This run uses the ASAP7 PDK with modified .lib files. The gates' delay, capacitance and power values were changed, so the results differ from those of the original ASAP7. The other PDK files (.lef, .gds, wire RC) are unchanged.

`src/rtl/dp_pkg.sv`:
```
// Shared definitions for the datapath micro-sequencer: instruction word layout,
// datapath field widths and the sequencer state encoding.
package dp_pkg;

  localparam int INSTR_W  = 10;
  localparam int REG_AW   = 2;
  localparam int ALU_CW   = 3;

  localparam int HALT_BIT = 9;
  localparam int OP_MSB   = 8;
  localparam int OP_LSB   = 6;
  localparam int A3_MSB   = 5;
  localparam int A3_LSB   = 4;
  localparam int A1_MSB   = 3;
  localparam int A1_LSB   = 2;
  localparam int A2_MSB   = 1;
  localparam int A2_LSB   = 0;

  typedef enum logic [1:0] {
    IDLE = 2'd0,
    EXEC = 2'd1,
    DONE = 2'd2
  } state_e;

  typedef struct packed {
    logic              halt;
    logic [ALU_CW-1:0] op;
    logic [REG_AW-1:0] a3;
    logic [REG_AW-1:0] a1;
    logic [REG_AW-1:0] a2;
  } instr_t;

  // Split a raw program word into its named fields.
  function automatic instr_t decode(input logic [INSTR_W-1:0] word);
    instr_t f;
    f.halt = word[HALT_BIT];
    f.op   = word[OP_MSB:OP_LSB];
    f.a3   = word[A3_MSB:A3_LSB];
    f.a1   = word[A1_MSB:A1_LSB];
    f.a2   = word[A2_MSB:A2_LSB];
    return f;
  endfunction

endpackage

```
`src/rtl/dp_sequencer_if.sv`:
```
// Control, program-load and datapath-drive bundle of the micro-sequencer.
// The master side (software/testbench) drives control and load; the sequencer is the slave.
interface dp_sequencer_if import dp_pkg::*; #(
  parameter int AW = 4
);

  logic               start;
  logic               abort;
  logic               hold;
  logic               load_en;
  logic [AW-1:0]      load_addr;
  logic [INSTR_W-1:0] load_data;
  logic               busy;
  logic               done;
  logic               wr;
  logic [REG_AW-1:0]  addr1;
  logic [REG_AW-1:0]  addr2;
  logic [REG_AW-1:0]  addr3;
  logic [ALU_CW-1:0]  ALUControl;
  logic [AW:0]        exec_count;

  modport master (
    output start, abort, hold, load_en, load_addr, load_data,
    input  busy, done, wr, addr1, addr2, addr3, ALUControl, exec_count
  );

  modport slave (
    input  start, abort, hold, load_en, load_addr, load_data,
    output busy, done, wr, addr1, addr2, addr3, ALUControl, exec_count
  );

endinterface

```
`src/rtl/dp_prog_store.sv`:
```
// Program store: DEPTH instruction words, one synchronous write port and one
// asynchronous read port so the sequencer decodes the current word in the same cycle.
module dp_prog_store import dp_pkg::*; #(
  parameter int DEPTH = 16,
  parameter int AW    = 4
) (
  input  logic               clk,
  input  logic               wr_en,
  input  logic [AW-1:0]      wr_addr,
  input  logic [INSTR_W-1:0] wr_data,
  input  logic [AW-1:0]      rd_addr,
  output logic [INSTR_W-1:0] rd_data
);

  logic [INSTR_W-1:0] mem_r [DEPTH];

  // Contents are deliberately not reset so a loaded program survives rst.
  always_ff @(posedge clk) begin
    if (wr_en) begin
      mem_r[wr_addr] <= wr_data;
    end
  end

  assign rd_data = mem_r[rd_addr];

endmodule

```
`src/rtl/dp_sequencer.sv`:
```
// Micro-sequencer issuing one register-to-register ALU operation per cycle from the
// program store until a halt word or the end of the store.
module dp_sequencer import dp_pkg::*; #(
  parameter int DEPTH = 16,
  parameter int AW    = 4
) (
  input  logic          clk,
  input  logic          rst,
  dp_sequencer_if.slave bus
);

  state_e             state_r, state_nxt_s;
  logic [AW-1:0]      pc_r, pc_nxt_s;
  logic [AW:0]        exec_count_r, exec_count_nxt_s;
  logic [INSTR_W-1:0] word_s;
  instr_t             instr_s;
  logic               load_ok_s;
  logic               wr_s;
  logic [REG_AW-1:0]  addr1_s, addr2_s, addr3_s;
  logic [ALU_CW-1:0]  alu_s;

  // Loads are accepted only while idle; a load in the start cycle lands before word 0 is read.
  assign load_ok_s = bus.load_en && (state_r == IDLE);

  dp_prog_store #(.DEPTH(DEPTH), .AW(AW)) u_store (
    .clk     (clk),
    .wr_en   (load_ok_s),
    .wr_addr (bus.load_addr),
    .wr_data (bus.load_data),
    .rd_addr (pc_r),
    .rd_data (word_s)
  );

  assign instr_s = decode(word_s);

  // State, program counter and issue counter.
  always_ff @(posedge clk) begin
    if (rst) begin
      state_r      <= IDLE;
      pc_r         <= {AW{1'b0}};
      exec_count_r <= {(AW+1){1'b0}};
    end else begin
      state_r      <= state_nxt_s;
      pc_r         <= pc_nxt_s;
      exec_count_r <= exec_count_nxt_s;
    end
  end

  // Next-state and datapath drive; abort outranks hold, halt and start.
  always_comb begin
    state_nxt_s      = state_r;
    pc_nxt_s         = pc_r;
    exec_count_nxt_s = exec_count_r;
    wr_s             = 1'b0;
    addr1_s          = {REG_AW{1'b0}};
    addr2_s          = {REG_AW{1'b0}};
    addr3_s          = {REG_AW{1'b0}};
    alu_s            = {ALU_CW{1'b0}};
    if (bus.abort) begin
      state_nxt_s = IDLE;
    end else begin
      case (state_r)
        IDLE: begin
          if (bus.start) begin
            state_nxt_s      = EXEC;
            pc_nxt_s         = {AW{1'b0}};
            exec_count_nxt_s = {(AW+1){1'b0}};
          end else begin
            state_nxt_s = IDLE;
          end
        end
        EXEC: begin
          if (instr_s.halt) begin
            state_nxt_s = DONE;
          end else begin
            addr1_s = instr_s.a1;
            addr2_s = instr_s.a2;
            addr3_s = instr_s.a3;
            alu_s   = instr_s.op;
            if (bus.hold) begin
              state_nxt_s = EXEC;
            end else begin
              wr_s             = 1'b1;
              pc_nxt_s         = pc_r + AW'(1);
              exec_count_nxt_s = exec_count_r + (AW+1)'(1);
              // The last word has just issued; pc wraps naturally to 0.
              if (pc_r == AW'(DEPTH - 1)) begin
                state_nxt_s = DONE;
              end else begin
                state_nxt_s = EXEC;
              end
            end
          end
        end
        DONE: begin
          state_nxt_s = IDLE;
        end
        default: begin
          state_nxt_s = IDLE;
        end
      endcase
    end
  end

  assign bus.busy       = (state_r == EXEC);
  assign bus.done       = (state_r == DONE);
  assign bus.wr         = wr_s;
  assign bus.addr1      = addr1_s;
  assign bus.addr2      = addr2_s;
  assign bus.addr3      = addr3_s;
  assign bus.ALUControl = alu_s;
  assign bus.exec_count = exec_count_r;

endmodule

```
`src/flat_wrapper.sv`:
```
// flat-port wrapper written by rule: the top's interface ports become plain ports
module dp_sequencer_flat import dp_pkg::*;
#(
  parameter int DEPTH = 16,
  parameter int AW    = 4
)
  (clk, rst, bus_start, bus_abort, bus_hold, bus_load_en, bus_load_addr, bus_load_data, bus_busy, bus_done, bus_wr, bus_addr1, bus_addr2, bus_addr3, bus_ALUControl, bus_exec_count);
  dp_sequencer_if #(.AW(AW)) bus_i ();
  input  logic clk;
  input  logic rst;
  input wire logic [$bits(bus_i.start)-1:0] bus_start;
  input wire logic [$bits(bus_i.abort)-1:0] bus_abort;
  input wire logic [$bits(bus_i.hold)-1:0] bus_hold;
  input wire logic [$bits(bus_i.load_en)-1:0] bus_load_en;
  input wire logic [$bits(bus_i.load_addr)-1:0] bus_load_addr;
  input wire logic [$bits(bus_i.load_data)-1:0] bus_load_data;
  output wire logic [$bits(bus_i.busy)-1:0] bus_busy;
  output wire logic [$bits(bus_i.done)-1:0] bus_done;
  output wire logic [$bits(bus_i.wr)-1:0] bus_wr;
  output wire logic [$bits(bus_i.addr1)-1:0] bus_addr1;
  output wire logic [$bits(bus_i.addr2)-1:0] bus_addr2;
  output wire logic [$bits(bus_i.addr3)-1:0] bus_addr3;
  output wire logic [$bits(bus_i.ALUControl)-1:0] bus_ALUControl;
  output wire logic [$bits(bus_i.exec_count)-1:0] bus_exec_count;
  assign bus_i.start = bus_start;
  assign bus_i.abort = bus_abort;
  assign bus_i.hold = bus_hold;
  assign bus_i.load_en = bus_load_en;
  assign bus_i.load_addr = bus_load_addr;
  assign bus_i.load_data = bus_load_data;
  assign bus_busy = bus_i.busy;
  assign bus_done = bus_i.done;
  assign bus_wr = bus_i.wr;
  assign bus_addr1 = bus_i.addr1;
  assign bus_addr2 = bus_i.addr2;
  assign bus_addr3 = bus_i.addr3;
  assign bus_ALUControl = bus_i.ALUControl;
  assign bus_exec_count = bus_i.exec_count;
  dp_sequencer #(.DEPTH(DEPTH), .AW(AW)) u_core (.clk(clk), .rst(rst), .bus(bus_i));
endmodule
```
`config.mk`:
```
export PLATFORM = asap7
export DESIGN_NAME = dp_sequencer_flat
export DESIGN_NICKNAME = d
export VERILOG_FILES = /design/src/rtl/dp_pkg.sv /design/src/rtl/dp_sequencer_if.sv /design/src/rtl/dp_prog_store.sv /design/src/rtl/dp_sequencer.sv /design/src/flat_wrapper.sv
export SDC_FILE = /design/constraint.sdc
export NUM_CORES = 1
export LEC_CHECK = 0
export ABC_AREA = 1
export BUFFER_PORTS_ARGS = -buffer_cell BUFx2_ASAP7_75t_R
export CORE_ASPECT_RATIO = 1.1
export CORE_MARGIN = 1
export CORE_UTILIZATION = 65
export CORNER = TC
export DETAILED_ROUTE_END_ITERATION = 7
export GPL_ROUTABILITY_DRIVEN = 0
export GPL_TIMING_DRIVEN = 0
export PLACE_DENSITY = 0.91
export SLEW_MARGIN = 10
export SYNTH_ARGS = -nofsm -noshare
export SYNTH_HDL_FRONTEND = slang
export SYNTH_SLANG_ARGS = --single-unit
export TC_NLDM_LIB_FILES = /design/modified/asap7sc7p5t_AO_RVT_TT_nldm_211120.lib /design/modified/asap7sc7p5t_INVBUF_RVT_TT_nldm_220122.lib /design/modified/asap7sc7p5t_OA_RVT_TT_nldm_211120.lib /design/modified/asap7sc7p5t_SIMPLE_RVT_TT_nldm_211120.lib /design/modified/asap7sc7p5t_SEQ_RVT_TT_nldm_220123.lib
export TNS_END_PERCENT = 5
```
`constraint.sdc`:
```
# times in ps, capacitances in fF
create_clock -name clk -period 410 [get_ports clk]
set_input_delay 20.5 -clock clk [delete_from_list [all_inputs] [get_ports clk]]
set_output_delay 20.5 -clock clk [all_outputs]
set_load 0.5 [all_outputs]
```
`asap7_excerpts/config.mk`:
```
# Some lines of asap7/config.mk
# The design's config.mk overrides what is set with ?=.
export DONT_USE_CELLS          = *x1p*_ASAP7* *xp*_ASAP7*
export DONT_USE_CELLS          += SDF* ICG*
export IO_PLACER_H             ?= M4
export IO_PLACER_V             ?= M5
export PLACE_DENSITY ?= 0.60
export MIN_ROUTING_LAYER       ?= M2
export MIN_CLK_ROUTING_LAYER   ?= M4
export MAX_ROUTING_LAYER       ?= M7
```
`asap7_excerpts/tech.lef`:
```
# Some lines of asap7/lef/asap7_tech_1x_201209.lef
LAYER M1
  TYPE ROUTING ;
  DIRECTION VERTICAL ;
  PITCH 0.036 ;
  WIDTH 0.018 ;
END M1
LAYER M2
  TYPE ROUTING ;
  DIRECTION HORIZONTAL ;
  WIDTH 0.018 ;
  PITCH 0.045 0.036 ;
END M2
LAYER M3
  TYPE ROUTING ;
  DIRECTION VERTICAL ;
  PITCH 0.036 ;
  WIDTH 0.018 ;
END M3
LAYER M4
  TYPE ROUTING ;
  DIRECTION HORIZONTAL ;
  PITCH 0.048 ;
  WIDTH 0.024 ;
END M4
LAYER M5
  TYPE ROUTING ;
  DIRECTION VERTICAL ;
  PITCH 0.048 ;
  WIDTH 0.024 ;
END M5
LAYER M6
  TYPE ROUTING ;
  DIRECTION HORIZONTAL ;
  PITCH 0.064 ;
  WIDTH 0.032 ;
END M6
LAYER M7
  TYPE ROUTING ;
  DIRECTION VERTICAL ;
  PITCH 0.064 ;
  WIDTH 0.032 ;
  TYPE ROUTING ;
  DIRECTION VERTICAL ;
END M7
# Some lines of asap7/lef/asap7sc7p5t_28_R_1x_220121a.lef
SITE asap7sc7p5t
  CLASS CORE ;
  SIZE 0.054 BY 0.270 ;
END asap7sc7p5t
```
`asap7_excerpts/setRC.tcl`:
```
# Some lines of asap7/setRC.tcl
# kohm/um and fF/um, for estimates until the routed wires are extracted.
set_layer_rc -layer M2 -resistance 4.62311E-02 -capacitance 1.84542E-01
set_layer_rc -layer M3 -resistance 3.63251E-02 -capacitance 1.53955E-01
set_layer_rc -layer M4 -resistance 2.03083E-02 -capacitance 1.89434E-01
set_layer_rc -layer M5 -resistance 1.93005E-02 -capacitance 1.71593E-01
set_layer_rc -layer M6 -resistance 1.18619E-02 -capacitance 1.76146E-01
set_layer_rc -layer M7 -resistance 1.25311E-02 -capacitance 1.47030E-01
set_wire_rc -signal -resistance 3.23151E-02 -capacitance 1.73323E-01
set_wire_rc -clock -resistance 5.13971E-02 -capacitance 1.44549E-01
```
`asap7_excerpts/modified/cells.lib`:
```
/* modified .lib (not the original values) */
/* An excerpt, not the whole library; the values are the modified ones that the flow read. It holds,
   for a selection of cell families, the type with the most instances after synthesis of run 1. It
   also covers part of the worst setup path after layout of run 1. Some of that path's arcs have
   their delay table, with only the index points near the path's slews and loads. Of an arc's
   conditions, only those that set its delay on the path are kept. The other tables are samples, cut
   to their first index points. All files have the units and conditions of the first. Everything
   else is left out. */
/* /design/modified/asap7sc7p5t_AO_RVT_TT_nldm_211120.lib (modified) */
library (asap7sc7p5t_AO_RVT_TT_nldm_211120) {
  delay_model : table_lookup;
  capacitive_load_unit (1,ff);
  leakage_power_unit : "1pW";
  time_unit : "1ps";
  voltage_unit : "1V";
  nom_voltage : 0.7;
  lu_table_template (delay_template_7x7_x1) {
    variable_1 : input_net_transition;
    variable_2 : total_output_net_capacitance;
  }
  power_lut_template (power_template_7x7_x1) {
    variable_1 : input_transition_time;
    variable_2 : total_output_net_capacitance;
  }
  cell (AO21x1_ASAP7_75t_R) {
    area : 0.08748;
    leakage_power () {
      value : 43.6799;
    }
    pin (Y) {
      direction : output;
      function : "(A1 * A2) + (B)";
      internal_power () {
        related_pin : "B";
        when : "(!A1 * !A2)";
        rise_power (power_template_7x7_x1) {
          index_1 ("5, 10");
          index_2 ("0.72, 1.44");
          values ( \
            "0.102083, 0.106177", \
            "0.0978811, 0.101744" \
          );
        }
      }
    }
    pin (A1) {
      direction : input;
      capacitance : 0.517103;
    }
    pin (A2) {
      direction : input;
      capacitance : 0.530119;
    }
    pin (B) {
      direction : input;
      capacitance : 0.530785;
    }
  }
  cell (AOI21x1_ASAP7_75t_R) {
    area : 0.11664;
    pin (Y) {
      direction : output;
      function : "(!A1 * !B) + (!A2 * !B)";
      timing () {
        related_pin : "B";
        timing_sense : negative_unate;
        timing_type : combinational;
        when : "(A1 * !A2)";
        cell_rise (delay_template_7x7_x1) {
          index_1 ("20, 40");
          index_2 ("0.72, 1.44");
          values ( \
            "11.3093, 13.6216", \
            "14.5692, 17.7021" \
          );
        }
      }
    }
    pin (A1) {
      direction : input;
      capacitance : 1.03464;
    }
    pin (A2) {
      direction : input;
      capacitance : 0.895859;
    }
    pin (B) {
      direction : input;
      capacitance : 1.05496;
    }
  }
  cell (AOI221x1_ASAP7_75t_R) {
    area : 0.20412;
    pin (Y) {
      direction : output;
      function : "(!A1 * !B1 * !C) + (!A1 * !B2 * !C) + (!A2 * !B1 * !C) + (!A2 * !B2 * !C)";
      timing () {
        related_pin : "A1";
        timing_sense : negative_unate;
        timing_type : combinational;
        when : "(A2 * !B1 * !B2 * !C)";
        cell_fall (delay_template_7x7_x1) {
          index_1 ("10, 20, 40");
          index_2 ("1.44, 2.88");
          values ( \
            "16.3433, 22.8173", \
            "18.8197, 25.2071", \
            "23.8387, 30.0898" \
          );
        }
      }
    }
    pin (A1) {
      direction : input;
      capacitance : 0.820518;
    }
    pin (A2) {
      direction : input;
      capacitance : 0.77698;
    }
    pin (B1) {
      direction : input;
      capacitance : 0.820223;
    }
    pin (B2) {
      direction : input;
      capacitance : 0.782228;
    }
    pin (C) {
      direction : input;
      capacitance : 0.808406;
    }
  }
}
/* /design/modified/asap7sc7p5t_INVBUF_RVT_TT_nldm_220122.lib (modified) */
library (asap7sc7p5t_INVBUF_RVT_TT_nldm_211120) {
  lu_table_template (delay_template_7x7_x1) {
    variable_1 : input_net_transition;
    variable_2 : total_output_net_capacitance;
  }
  cell (BUFx2_ASAP7_75t_R) {
    area : 0.0729;
    leakage_power () {
      value : 53.2061;
    }
    pin (Y) {
      direction : output;
      function : "A";
    }
    pin (A) {
      direction : input;
      capacitance : 0.587707;
    }
  }
  cell (BUFx3_ASAP7_75t_R) {
    area : 0.08748;
    pin (Y) {
      direction : output;
      function : "A";
      timing () {
        related_pin : "A";
        timing_sense : positive_unate;
        timing_type : combinational;
        cell_rise (delay_template_7x7_x1) {
          index_1 ("20, 40");
          index_2 ("5.76, 11.52, 23.04");
          values ( \
            "18.8727, 24.3328, 35.0898", \
            "22.6306, 28.1596, 38.9051" \
          );
        }
      }
    }
    pin (A) {
      direction : input;
      capacitance : 0.692549;
    }
  }
  cell (INVx1_ASAP7_75t_R) {
    area : 0.04374;
    leakage_power () {
      value : 19.9519;
    }
    pin (Y) {
      direction : output;
      function : "!A";
      timing () {
        related_pin : "A";
        timing_sense : negative_unate;
        timing_type : combinational;
        cell_rise (delay_template_7x7_x1) {
          index_1 ("5, 10");
          index_2 ("0.72, 1.44");
          values ( \
            "3.72986, 5.31428", \
            "4.69765, 6.27259" \
          );
        }
      }
    }
    pin (A) {
      direction : input;
      capacitance : 0.557935;
    }
  }
}
/* /design/modified/asap7sc7p5t_OA_RVT_TT_nldm_211120.lib (modified) */
library (asap7sc7p5t_OA_RVT_TT_nldm_211120) {
  lu_table_template (delay_template_7x7_x1) {
    variable_1 : input_net_transition;
    variable_2 : total_output_net_capacitance;
  }
  cell (OAI21x1_ASAP7_75t_R) {
    area : 0.11664;
    leakage_power () {
      value : 78.4476;
    }
    pin (Y) {
      direction : output;
      function : "(!A1 * !A2) + (!B)";
      timing () {
        related_pin : "A1";
        timing_sense : negative_unate;
        timing_type : combinational;
        cell_rise (delay_template_7x7_x1) {
          index_1 ("5, 10");
          index_2 ("0.72, 1.44, 2.88");
          values ( \
            "9.7117, 12.3905, 17.707", \
            "11.1377, 13.8434, 19.1934" \
          );
        }
      }
    }
    pin (A1) {
      direction : input;
      capacitance : 0.956664;
    }
    pin (A2) {
      direction : input;
      capacitance : 0.819147;
    }
    pin (B) {
      direction : input;
      capacitance : 1.07559;
    }
  }
}
/* /design/modified/asap7sc7p5t_SIMPLE_RVT_TT_nldm_211120.lib (modified) */
library (asap7sc7p5t_SIMPLE_RVT_TT_nldm_211120) {
  lu_table_template (delay_template_7x7_x1) {
    variable_1 : input_net_transition;
    variable_2 : total_output_net_capacitance;
  }
  power_lut_template (power_template_7x7_x1) {
    variable_1 : input_transition_time;
    variable_2 : total_output_net_capacitance;
  }
  cell (AND3x1_ASAP7_75t_R) {
    area : 0.08748;
    leakage_power () {
      value : 53.4028;
    }
    pin (Y) {
      direction : output;
      function : "(A * B * C)";
      timing () {
        related_pin : "A";
        timing_sense : positive_unate;
        timing_type : combinational;
        cell_rise (delay_template_7x7_x1) {
          index_1 ("5, 10");
          index_2 ("0.72, 1.44");
          values ( \
            "16.6464, 19.5211", \
            "17.6312, 20.5418" \
          );
        }
      }
    }
    pin (A) {
      direction : input;
      capacitance : 0.57796;
    }
    pin (B) {
      direction : input;
      capacitance : 0.541955;
    }
    pin (C) {
      direction : input;
      capacitance : 0.541244;
    }
  }
  cell (NAND2x1_ASAP7_75t_R) {
    area : 0.08748;
    leakage_power () {
      value : 35.5818;
    }
    pin (Y) {
      direction : output;
      function : "(!A) + (!B)";
      timing () {
        related_pin : "A";
        timing_sense : negative_unate;
        timing_type : combinational;
        cell_rise (delay_template_7x7_x1) {
          index_1 ("5, 10, 20");
          index_2 ("0.72, 1.44, 2.88");
          values ( \
            "7.26397, 9.33891, 13.386", \
            "8.46475, 10.6078, 14.6413", \
            "11.0255, 13.1281, 17.2117" \
          );
        }
      }
    }
    pin (A) {
      direction : input;
      capacitance : 0.990183;
    }
    pin (B) {
      direction : input;
      capacitance : 0.990331;
    }
  }
  cell (NOR2x1_ASAP7_75t_R) {
    area : 0.08748;
    leakage_power () {
      value : 36.9283;
    }
    pin (Y) {
      direction : output;
      function : "(!A * !B)";
      timing () {
        related_pin : "B";
        timing_sense : negative_unate;
        timing_type : combinational;
        cell_fall (delay_template_7x7_x1) {
          index_1 ("10, 20");
          index_2 ("0.72, 1.44");
          values ( \
            "5.25532, 6.69419", \
            "6.77562, 8.60378" \
          );
        }
      }
      internal_power () {
        related_pin : "B";
        rise_power (power_template_7x7_x1) {
          index_1 ("5, 10, 20");
          index_2 ("0.72, 1.44");
          values ( \
            "0.19615, 0.199994", \
            "0.189931, 0.195846", \
            "0.185661, 0.188813" \
          );
        }
      }
    }
    pin (A) {
      direction : input;
      capacitance : 1.16158;
    }
    pin (B) {
      direction : input;
      capacitance : 1.17993;
    }
  }
  cell (OR2x2_ASAP7_75t_R) {
    area : 0.08748;
    leakage_power () {
      value : 67.5837;
    }
    pin (Y) {
      direction : output;
      function : "(A) + (B)";
      timing () {
        related_pin : "A";
        timing_sense : positive_unate;
        timing_type : combinational;
        cell_rise (delay_template_7x7_x1) {
          index_1 ("5, 10, 20");
          index_2 ("1.44, 2.88");
          values ( \
            "18.3163, 21.6561", \
            "20.0628, 23.4184", \
            "23.3963, 26.7086" \
          );
        }
      }
    }
    pin (A) {
      direction : input;
      capacitance : 0.57259;
    }
    pin (B) {
      direction : input;
      capacitance : 0.588463;
    }
  }
  cell (XOR2x2_ASAP7_75t_R) {
    area : 0.16038;
    leakage_power () {
      value : 122.04;
    }
    pin (Y) {
      direction : output;
      function : "(A * !B) + (!A * B)";
      timing () {
        related_pin : "A";
        timing_sense : positive_unate;
        timing_type : combinational;
        when : "!B";
        cell_rise (delay_template_7x7_x1) {
          index_1 ("5, 10");
          index_2 ("1.44, 2.88, 5.76");
          values ( \
            "14.5583, 17.0273, 21.2588", \
            "15.3207, 17.788, 22.0195" \
          );
        }
      }
    }
    pin (A) {
      direction : input;
      capacitance : 0.874795;
    }
    pin (B) {
      direction : input;
      capacitance : 0.923429;
    }
  }
}
/* /design/modified/asap7sc7p5t_SEQ_RVT_TT_nldm_220123.lib (modified) */
library (asap7sc7p5t_SEQ_RVT_TT_nldm_220123) {
  lu_table_template (delay_template_7x7) {
    variable_1 : input_net_transition;
    variable_2 : total_output_net_capacitance;
  }
  power_lut_template (passive_power_template_7x1) {
    variable_1 : input_transition_time;
  }
  cell (DFFHQNx1_ASAP7_75t_R) {
    area : 0.2916;
    leakage_power () {
      value : 126.355;
    }
    pin (QN) {
      direction : output;
      function : "IQN";
      timing () {
        related_pin : "CLK";
        timing_sense : non_unate;
        timing_type : rising_edge;
        cell_rise (delay_template_7x7) {
          index_1 ("10, 20");
          index_2 ("2.88, 5.76");
          values ( \
            "31.9425, 38.8615", \
            "33.637, 40.5566" \
          );
        }
      }
    }
    pin (CLK) {
      direction : input;
      capacitance : 0.541199;
      internal_power () {
        when : "(!D * !QN)";
        fall_power (passive_power_template_7x1) {
          index_1 ("5, 10");
          values ( \
            "0.768942, 0.764343" \
          );
        }
      }
    }
    pin (D) {
      direction : input;
      capacitance : 0.637057;
    }
    ff (IQN,IQNN) {
      clocked_on : "CLK";
      next_state : "!D";
    }
  }
}
```
(results with the modified .lib)
======== After elaboration in Yosys (flattened, before gate mapping) ========
Memories as Yosys holds them, arrays and structs flattened. A register that Yosys moved wholly into a read port is not among the register bits.
Index checks and enable logic that the tools add are counted.
word-level totals
  register bits after elaboration ......... 11
  bits in writable memories ............... 160
  input bits .............................. 20
  logic and storage cells ................. 51
  memories kept ........................... 1
operators by class
  $add $sub $neg .......................... 2
  equality and inequality tests ........... 6
  muxes and demuxes ....................... 33
  bitwise gates (word level) .............. 1
  reduce and logical (&&, ||, !) cells .... 5
memories
  name                  depth  bits a word  rd ports  clocked after Yosys merged registers in  write ports  line                 text
  u_core.u_store.mem_r  16     10           1         1                                        1            dp_prog_store.sv:15  logic [INSTR_W-1:0] mem_r [DEPTH];
operator list
  cell                 count
  $mux 2               12
  $mux 4               5
  $mux 5               3
  $pmux 5 s2           1
  $mux 3               3
  $pmux 4 s2           1
  $mux 1               7
  $ne 2x2->1 const B   3
  $add 5x1->5 const B  1
  $reduce_and 5->1     1
  $add 4x1->4 const B  1
  $eq 4x4->1 const B   1
  $pmux 2 s2           1
  $eq 2x1->1 const B   1
  $eq 2x2->1 const B   1
  $logic_not 2->1      1
  $reduce_bool 2->1    1
  $reduce_or 2->1      1
  $logic_and 1x1->1    1
  $not 1->1            1

======== Logic depth before layout (Yosys ltp) ========
Gate-level depths: netlist of run 1.
  depth in word-level cells ............... 6
  mapped depth ............................ 10
  gate-level depth less buffers ........... 9

======== By module ========
From an unflattened synthesis of run 1, not the netlist that was laid out.
unflattened totals
  cells, all modules ...................... 1018
  area total of the unflattened synthesis .. 135.871 um^2
modules (own cells, without submodules)
  module         times used  cells an instance  area an instance (um^2)  seq. area each (um^2)
  dp_prog_store  1           915                123.886                  46.656
  dp_sequencer   1           103                11.985                   3.208

======== Worst setup path after synthesis of run 1 ========
OpenSTA, ideal clock, no wires.
  path type ............................... flip-flop to output port
  start ................................... reg (tool-made name)
  end ..................................... out bus_addr1[1]
  arrival time ............................ 161.9 ps
  data required time ...................... 389.5 ps
  setup slack ............................. 227.6 ps
  cell stages (with the launch flop) ...... 10
  cells stage by stage .................... DFFHQNx1 -> BUFx6f -> BUFx2 -> BUFx2 -> NOR2x1 -> AO21x1 -> AOI21x1 -> AOI221x1 -> AOI21x1 -> NOR2x1
RTL lines
  item       line                text
  to (decl)  flat_wrapper.sv:20  output wire logic [$bits(bus_i.addr1)-1:0] bus_addr1;

======== Use of the excerpt's cells after synthesis of run 1 ========
instances and area
  library cell      count  area (um^2)
  AO21x1            253    22.132
  NOR2x1            193    16.884
  DFFHQNx1          175    51.030
  AOI21x1           81     9.448
  BUFx2             54     3.937
  INVx1             51     2.231
  AND3x1            48     4.199
  NAND2x1           46     4.024
  BUFx3             18     1.575
  OAI21x1           10     1.166
  AOI221x1          4      0.816
  XOR2x2            1      0.160
  OR2x2             1      0.087
  other types (14)  22     3.091
  total             957    120.781

======== Cell delays on the worst setup path of the routed design of run 1 ========
Loads are pin plus wire capacitance. Wire resistance can move a delay away from a plain table lookup.
start of the path
  path type ............................... flip-flop to output port
  launch clock arrival .................... 62.0 ps
arc by arc
  library cell  pins       edge in and out  input wire delay (ps)  input transition (ps)  load capacitance (fF)  arc delay (ps)
  DFFHQNx1      CLK to QN  rise to rise     0.0                    12.4                   4.87                   36.8
  BUFx3         A to Y     rise to rise     0.2                    29.3                   11.35                  24.6
  BUFx3         A to Y     rise to rise     3.3                    29.9                   13.50                  25.4
  BUFx2         A to Y     rise to rise     2.8                    34.7                   11.77                  32.6
  AOI21x1       B to Y     rise to fall     2.1                    41.4                   1.13                   12.4
  AOI21x1       A2 to Y    fall to rise     0.1                    13.8                   0.92                   10.2
  AOI221x1      A1 to Y    rise to fall     0.1                    15.7                   1.64                   18.6
  AOI21x1       B to Y     fall to rise     0.3                    29.2                   1.32                   15.0
  NOR2x1        B to Y     rise to fall     0.1                    19.1                   0.60                   6.3
  BUFx2         A to Y     fall to fall     0.0                    11.9                   0.66                   13.4
end of the path
  arrival time ............................ 266.5 ps
  data required time ...................... 389.5 ps
  setup slack ............................. 123.0 ps

(results with the modified .lib)
==> impl_metrics.csv, run 1 <==
group,metric,value,unit
routing,drcViolationCount,0,
clock_tree,cts_tree,"done",
yosys,synth.area.top_cells,"DFFHQNx1, AO21x1, NOR2x1, AOI21x1, AND3x1",
pwr,combPwrFrac,20.4,%
pwr,pwr-share-seq,59.6,%
timing,tightest_slew,74.0,ps
worst_setup_path,critPathTopFamily,"buffers and inverters",
routing,drt-m2-wl,842,um
yosys,syn_area,121,um2
die,start_util,66.4,%
worst_hold_path,whs_path_depth,4,
clock_tree,post_cts.repair.setup_buffers,0,
clock_tree,cts.reportedPaths.clkPinSlew,13,ps
pwr,netSwitchingPower,0.000471,W
yosys,synth_top_area_share,42.3,%
job,maxCapViolCount,0,
final_layout,antennaDiodeCount,0,
worst_setup_path,r2r-end,"u_core.pc_r[0]",
grt,grt_pass1_vias,8009,
clock_tree,post_cts_resized,0,
timing,slew_violations,0,
final_layout,drive_gt1_share,17.0,%
timing,fin_setup_tns,0,ps
pwr,leakage,50.2,nW
grt,grt_first_pass_wirelength,4.00,mm
die,die_width,15.0,um
pwr,vdd_drop_max,4.08,mV
worst_hold_path,holdCritStartpoint,"rst",
place,placed_cells,1097,
die,die_h,16.3,um
worst_setup_path,crit_path_max_incr_delay,37,ps
yosys,yosysTopAreaCell,"DFFHQNx1",
yosys,synthCells,957,
worst_setup_path,critPathMaxFanout,10,
yosys,ys_types,27,
worst_setup_path,crit_arrival,267,ps
timing,rsz0062_at_grt,"no",
final_layout,area_growth_syn_to_layout,10.3,%
routing,ant_nets,0,
grt,grt_usage,12.9,%
yosys,synth.most_common_cell,"AO21x1",
pwr,p_clk_share,20.0,%
routing,m3WireLength,1.33,mm
worst_setup_path,required,390,ps
routing,vias,8583,
die,rows,52,
pwr,intPower,0.00134,W
die,ios,37,
worst_setup_path,cpMostUsedCell,"AOI21x1",
yosys,async_flop_share,0,%
clock_tree,htreeDepth,4,
timing,relSlewSlack,76.9,%
worst_setup_path,r2r_cells,10,
pwr,power.density,13600,nW/um2
place,dp_hpwl,1.76,mm
clock_tree,cts_root_buffer,"BUFx4",
yosys,synthFlopType,"DFFHQNx1",
routing,drt_wl_total,2.52,mm
yosys,avgSynthCellArea,0.126,um2
place,numPortBuffers,36,
clock_tree,cts_buffer_depth,2,
worst_setup_path,crit_buf_inv,4,
timing,fmax,3.48,GHz
clock_tree,numClockSinks,175,
clock_tree,hold_buffers,26,
routing,drtPass1Iterations,4,
yosys,synth-seq-cells,175,
yosys,synth_nets,977,
routing,viasPerCell,7.44,
status,status,"finished, final reports clean",
clock_tree,clk_latency,62,ps
final_layout,layout.nets,1058,
worst_setup_path,crit_chain,"BUFx3, BUFx3, BUFx2, AOI21x1, AOI21x1, AOI221x1, AOI21x1, NOR2x1, BUFx2",
yosys,synthTopCellsByCount,"AO21x1, NOR2x1, DFFHQNx1, AOI21x1, BUFx2",
timing,fin_worst_skew,6.20,ps
worst_setup_path,rrSetupSlack,203,ps
timing,hold_violations,0,
clock_tree,cts_made_buffers,17,
die,die_area,244,um2
routing,route.top_layer_used,"M5",
worst_hold_path,hold_end,"u_core.bus.exec_count[2]",
final_layout,instances_no_fill,1154,
timing,period_needed,287,ps
worst_setup_path,critPathKind,"reg2out",
timing,setup_viol,0,
routing,m4WireLength,292,um
worst_setup_path,crit_path_end_kind,"output pin",
worst_setup_path,critPathLaunchType,"register",
grt,overflow,0,
die,fp.coreArea,182,um2
timing,finalCritPeriodShare,70.0,%
routing,routedWlPerCell,2.18,um
routing,drtIter0Drc,143,
worst_hold_path,hold_class,"in2reg",
worst_setup_path,cp_slowest_cell,"DFFHQNx1",
yosys,synth_seq_area_share,42.3,%
pwr,power_switching_share,26.0,%
grt,grt_max_degree,17,
yosys,synth_warnings,1,
## per-layer routing
layer,GRT usage (%),vias up
M7,0,-
M6,0,0
M2,27.7,4585
M4,2.80,58
M3,28.8,600
M1,-,3340
M5,3.24,0
## sequential cells by signal (all words and copies together), names as in the netlist, named ones only
signal and count:
u_core.pc_r 4, u_core.u_store.mem_r 160, u_core.state_r 2, u_core.bus.exec_count 5
## worst min-delay path: cells and delay by family
| kind | cells | cell delay, ps |
|---|---|---|
| AO/OA/AOI/OAI | 1 | 9 |
| buffers and inverters | 3 | 43 |
## power by group through the flow
stage | registers, W | logic (W) | clock network (W)
after floorplan | 0.00108 | 0.000330 | 0
after global placement | 0.00109 | 0.000356 | 0
after detailed placement | 0.00109 | 0.000361 | 0
after CTS | 0.00108 | 0.000368 | 0.000360
after global routing | 0.00109 | 0.000388 | 0.000375
final | 0.00108 | 0.000369 | 0.000361
## worst max-delay path by stage
stage | from | to | slack [ps] | cells past startpoint
final | register | bus_addr1[1] | 123 | 9
after global routing | register | bus_addr1[1] | 114 | 9
after CTS | register | bus_addr1[1] | 126 | 9
after detailed placement | register | bus_addr1[1] | 189 | 9
after global placement | register | bus_ALUControl[0] | 192 | 10
after floorplan | register | bus_addr1[1] | 228 | 9
## through the flow
stage,total power (W),setup slack [ps],area [um2],hold slack [ps],util (%)
after detailed placement,0.00146,189,126,38.6,69.5
after global placement,0.00145,192,126,37.5,69.5
after global routing,0.00185,114,133,6.65,73.2
final,0.00181,123,133,6.00,73.2
after CTS,0.00181,126,133,4.93,73.2
after floorplan,0.00141,228,121,29.0,-
## area by class of cell
cell class              instances  area [um2]
flip-flops and latches        175        51.0
clock inverters                14        1.55
plain buffers                  74        5.92
multi-input cells             655        61.5
clock buffers                  17        3.37
inverters                      53        2.36
fillers                       922        48.7
repair buffers                 62        4.52
well taps                     104        3.03
## logic make-up (layout without fill, tap and decap cells)
kind of cell | after synthesis | after routing | synth area share [%]
compound gates | 357 | 357 | 28.8
xor+xnor | 1 | 1 | 0.133
buf+inv | 127 | 220 | 6.86
flops | 175 | 175 | 42.3
simple gates | 297 | 297 | 21.9
## cells in the final DEF (no fill, tap or decap), types with 4 or more instances in the layout
cell type,synthesis,routed
AO21x1,253,253
BUFx2,54,116
AOI21x1,81,81
AOI221x1,4,4
BUFx3,18,18
NOR2x1,193,193
OAI21x1,10,10
INVx3,1,5
NAND2x1,46,46
BUFx10,0,16
DFFHQNx1,175,175
AND3x1,48,48
INVx1,51,53
Power figures use the tool's default switching activity.
==> inputs of run 2 (changes only) <==
CORE_UTILIZATION = 56   (was 65)
PLACE_DENSITY = 0.84   (was 0.91)
clock period = 260 ps   (was 410 ps; I/O delays follow)
(results with the modified .lib)
==> impl_metrics.csv, run 2 (synthesized netlist as in run 1, its figures left out) <==
group,metric,value,unit
place,dpl-instance-area,127,um2
final_layout,seqCellArea,51.1,um2
final_layout,final_cell_mix,"AO21x1, NOR2x1, DFFHQNx1",
routing,drtPass1Iterations,4,
worst_setup_path,crit_path_max_incr_delay,38,ps
timing,period_needed,259,ps
routing,drtIter0Drc,249,
die,fp.coreArea,211,um2
final_layout,drive_gt1_share,18.4,%
worst_setup_path,crit_buf_inv,5,
clock_tree,cts_made_buffers,17,
die,die_area,278,um2
routing,ant_nets,0,
worst_hold_path,holdCritStartpoint,"bus_load_data[9]",
final_layout,multi_input_area,61.6,um2
final_layout,finalInstanceArea,136,um2
pwr,power.density,21200,nW/um2
worst_setup_path,r2r_cells,10,
final_layout,fill_cells,1032,
worst_setup_path,critPathLaunchType,"register",
clock_tree,cts_root_buffer,"BUFx4",
routing,viasPerCell,7.37,
final_layout,area_growth_syn_to_layout,12.6,%
pwr,leakage,52.3,nW
clock_tree,cts_tree,"done",
worst_hold_path,whs_path_depth,4,
worst_setup_path,critPathMaxFanout,10,
grt,overflow,0,
timing,rsz0062_at_grt,"yes",
final_layout,antennaDiodeCount,0,
place,dp_hpwl,1.79,mm
worst_setup_path,required,247,ps
clock_tree,htreeDepth,4,
clock_tree,clk_latency,63,ps
timing,slew_violations,0,
die,rows,56,
place,numPortBuffers,36,
grt,grt_usage,11.5,%
grt,grt_first_pass_wirelength,4.03,mm
routing,drcViolationCount,0,
routing,routedWlPerCell,2.22,um
grt,grt_pass1_vias,7854,
worst_hold_path,hold_end,"u_core.u_store.mem_r[5][9]",
worst_setup_path,cp_slowest_cell,"DFFHQNx2",
timing,hold_violations,0,
worst_setup_path,rrSetupSlack,45,ps
worst_setup_path,critPathTopFamily,"buffers and inverters",
worst_hold_path,hold_class,"in2reg",
timing,tightest_slew,74.0,ps
final_layout,largest_register,"u_core.u_store.mem_r",
job,maxCapViolCount,0,
die,ios,37,
die,die_h,17.4,um
clock_tree,numClockSinks,175,
final_layout,layout.nets,1069,
timing,relSlewSlack,76.9,%
die,start_util,57.3,%
worst_setup_path,crit_chain,"INVx3, BUFx12f, BUFx3, BUFx4f, AOI21x1, AOI21x1, AOI221x1, AOI21x1, NOR2x1, BUFx2",
clock_tree,cts_buffer_depth,2,
worst_setup_path,crit_path_end_kind,"output pin",
worst_setup_path,cpMostUsedCell,"AOI21x1",
timing,setup_viol,0,
grt,grt_max_degree,17,
final_layout,largest_register_ffs,160,
final_layout,mostFrequentLayoutCell,"AO21x1",
clock_tree,cts.reportedPaths.clkPinSlew,15,ps
routing,vias,8655,
status,status,"finished, final reports clean",
worst_setup_path,critPathKind,"reg2out",
pwr,power,0.00289,W
routing,drt_wl_total,2.61,mm
timing,finalCritPeriodShare,99.5,%
pwr,vdd_drop_max,6.04,mV
worst_setup_path,crit_arrival,246,ps
die,die_width,16.0,um
timing,fin_worst_skew,6.82,ps
worst_setup_path,cp.depth,10,
timing,fmax,3.87,GHz
-- run 2: cell count changes in the layout (fill, tap and decap cells not counted), sizes merged --
cell     before  now
BUF         153  164
CKINVDC       2    4
INV          65   64
-- run 2: final cells by class --
type | instances | area share (%)
Inverter | 53 | 1.75
Timing Repair Buffer | 73 | 4.03
Buffer | 74 | 4.94
Tap cell | 112 | 2.40
Sequential cell | 175 | 37.5
Multi-Input combinational cell | 655 | 45.3
Clock inverter | 15 | 1.60
Clock buffer | 17 | 2.48
-- run 2: through the flow --
step	setup WS, ps	hold slack (ps)	utilization [%]	setup TNS, ps	cells
after floorplan	80.4	21.5	-	0	957
after global placement	49.7	37.6	60.1	0	1105
after detailed placement	46.8	38.6	60.1	0	1105
after CTS	0.352	0.00164	64.0	0	1168
after global routing	-3.97	1.01	64.6	-15.5	1174
final	1.43	1.49	64.6	0	1174
-- run 2: metal layers --
| metal | wire, um | vias up | global-route usage (%) |
|---|---|---|---|
| M1 | - | 3363 | - |
| M2 | 930 | 4683 | 25.4 |
| M3 | 1370 | 558 | 25.0 |
| M4 | 266 | 49 | 2.61 |
| M5 | 42 | 2 | 2.28 |
| M6 | 0 | 0 | 0 |
| M7 | 0 | - | 0 |
-- run 2: worst max-delay path by stage --
stage               startpoint            to  slack [ps]
global placement      register  bus_addr1[1]          50
CTS                   register  bus_addr1[1]         0.4
global route          register  bus_addr3[1]          -4
floorplan             register      register          80
detailed placement    register  bus_addr1[1]          47
finish                register  bus_addr3[1]           1
-- run 2: worst reg2reg max path, delay by kind of cell, from the launching register on --
kind / cells / stage delay (ps)
DFF: 1 / 38
and+or+nand+nor: 5 / 77
AOI/OAI and AO/OA: 3 / 54
buffers and inverters: 2 / 36
-- run 2: repair_timing --
action	in CTS	in global routing
setup endpoints to repair	9	9
endpoints found under the hold margin	109	4
pin swaps	1	4
resized for setup	17	24
hold buffers	28	2
setup buffers	3	4
-- run 2: power by group --
part	switching (W)	leakage (nW)	internal, W
combinational	0.000246	27.6	0.000343
clock	0.000350	2.60	0.000251
sequential	0.000169	22.1	0.00153
total	0.000765	52.3	0.00212
==> inputs of run 3 (changes only) <==
CELL_PAD_IN_SITES_DETAIL_PLACEMENT = 0   (was default)
CELL_PAD_IN_SITES_GLOBAL_PLACEMENT = 2   (was default)
CORE_UTILIZATION = 37   (was 56)
(results with the modified .lib)
==> impl_metrics.csv, run 3 (synthesized netlist as in run 1, its figures left out) <==
group,metric,value,unit
timing,tightest_slew,76.7,ps
routing,drtIter0Drc,171,
grt,grt_max_degree,17,
timing,relSlewSlack,76.0,%
die,ios,37,
timing,finalCritPeriodShare,97.0,%
worst_setup_path,rrSetupSlack,48,ps
routing,drt_wl_total,2.86,mm
timing,fin_setup_tns,0,ps
timing,fin_worst_skew,5.36,ps
pwr,netSwitchingPower,0.000781,W
die,rows,69,
final_layout,antennaDiodeCount,0,
clock_tree,cts_buffer_depth,2,
worst_setup_path,crit_end,"bus_ALUControl[2]",
pwr,p_clk_share,21.7,%
clock_tree,cts.reportedPaths.clkPinSlew,13,ps
clock_tree,cts_tree,"done",
grt,grt_usage,8.85,%
worst_hold_path,hold_class,"in2reg",
worst_setup_path,crit_arrival,239,ps
job,maxCapViolCount,0,
clock_tree,numClockSinks,175,
routing,viasPerCell,6.94,
die,die_width,19.2,um
timing,rsz0062_at_grt,"yes",
final_layout,largest_register,"u_core.u_store.mem_r",
worst_setup_path,critPathLaunchType,"register",
pwr,pwr-share-seq,58.1,%
die,die_area,403,um2
pwr,vdd_drop_max,5.74,mV
final_layout,mostFrequentLayoutCell,"AO21x1",
timing,period_needed,252,ps
worst_setup_path,r2r_cells,11,
status,status,"finished, final reports clean",
worst_setup_path,crit_path_end_kind,"output pin",
timing,hold_violations,0,
final_layout,area_growth_syn_to_layout,14.8,%
clock_tree,cts_made_buffers,17,
pwr,power_switching_share,26.8,%
timing,setup_viol,0,
pwr,combPwrFrac,20.2,%
timing,fmax,3.96,GHz
routing,ant_nets,0,
die,fp.coreArea,320,um2
worst_setup_path,critPathMaxFanout,10,
clock_tree,clk_latency,61,ps
pwr,leakage,52.8,nW
place,dp_hpwl,1.99,mm
die,die_h,20.9,um
grt,grt_pass1_vias,7773,
final_layout,final_cell_mix,"AO21x1, NOR2x1, DFFHQNx1",
place,numPortBuffers,36,
die,start_util,37.8,%
worst_setup_path,r2r-end,"u_core.bus.exec_count[0]",
routing,vias,8347,
worst_setup_path,critPathKind,"reg2out",
pwr,power.density,21000,nW/um2
timing,slew_violations,0,
grt,grt_first_pass_wirelength,4.31,mm
routing,drcViolationCount,0,
final_layout,post-route-util,43.3,%
clock_tree,htreeDepth,4,
clock_tree,cts_root_buffer,"BUFx4",
final_layout,drive_gt1_share,18.7,%
routing,routedWlPerCell,2.38,um
pwr,intPower,0.00214,W
routing,drtPass1Iterations,4,
grt,overflow,0,
worst_setup_path,required,247,ps
final_layout,largest_register_ffs,160,
final_layout,layout.nets,1072,
run 3: layout make-up:
type | count | area (um2)
fillers | 1682 | 181
multi-input cells | 655 | 61.6
flip-flops and latches | 175 | 51.1
plain buffers | 74 | 6.91
repair buffers | 76 | 5.70
well taps | 138 | 4.02
clock inverters | 14 | 3.56
clock buffers | 17 | 3.37
inverters | 53 | 2.39
run 3: per-layer routing:
metal / GRT usage [%] / wire (um) / up-vias
M1: - / - / 3368
M2: 20.2 / 1200 / 4602
M3: 18.9 / 1450 / 342
M4: 1.94 / 164 / 35
M5: 1.66 / 40 / 0
M6: 0 / 0 / 0
M7: 0 / 0 / -
run 3: power by group through the flow:
stage / Combinational (W) / Clock [W] / Sequential [W]
2_1_floorplan: 0.000520 / 0 / 0.00171
3_3_place_gp: 0.000567 / 0 / 0.00173
3_5_place_dp: 0.000570 / 0 / 0.00172
4_1_cts: 0.000584 / 0.000642 / 0.00170
5_1_grt: 0.000617 / 0.000664 / 0.00171
6_report: 0.000589 / 0.000634 / 0.00170
run 3: worst min path at each step:
stage | startpoint | to | slack (ps) | cells past startpoint
2_1_floorplan | bus_load_data[9] | u_core.u_store.mem_r[0][9] | 21 | 1
3_3_place_gp | u_core.pc_r[3] | u_core.pc_r[3] | 38 | 3
3_5_place_dp | u_core.pc_r[3] | u_core.pc_r[3] | 39 | 3
4_1_cts | bus_load_data[2] | u_core.u_store.mem_r[3][2] | 0.2 | 4
5_1_grt | bus_load_data[2] | u_core.u_store.mem_r[5][2] | 0.1 | 4
6_report | bus_load_data[5] | u_core.u_store.mem_r[7][5] | 2 | 4
run 3: per-stage QoR:
step / worst slack (ps) / total power (W) / hold slack (ps) / instance area (um2) / std cells
2_1_floorplan: 80.4 / 0.00223 / 21.5 / 121 / 957
3_3_place_gp: 42.0 / 0.00229 / 38.4 / 127 / 1131
3_5_place_dp: 42.1 / 0.00230 / 38.9 / 127 / 1131
4_1_cts: 0.0562 / 0.00292 / 0.232 / 137 / 1197
5_1_grt: -2.33 / 0.00299 / 0.102 / 139 / 1202
6_report: 7.77 / 0.00292 / 2.21 / 139 / 1202
run 3: critical path, stage by stage, from the launching register on:
cell and delay, ps:
DFFHQNx2 39, INVx3 9, BUFx12f 13, AOI21x1 9, NAND2x1 9, AOI21x1 9, NAND2x1 14, AND2x4 18
NAND3x2 11, BUFx3 18, AOI21x1 9, BUFx2 13
run 3: timing repair:
item / 4_1_cts / 5_1_grt
resized for setup: 24 / 26
setup endpoints to repair: 9 / 10
setup buffers: 5 / 1
hold buffers: 30 / 3
endpoints found under the hold margin: 126 / 11
pin swaps: 1 / 4
gates cloned: 0 / 1
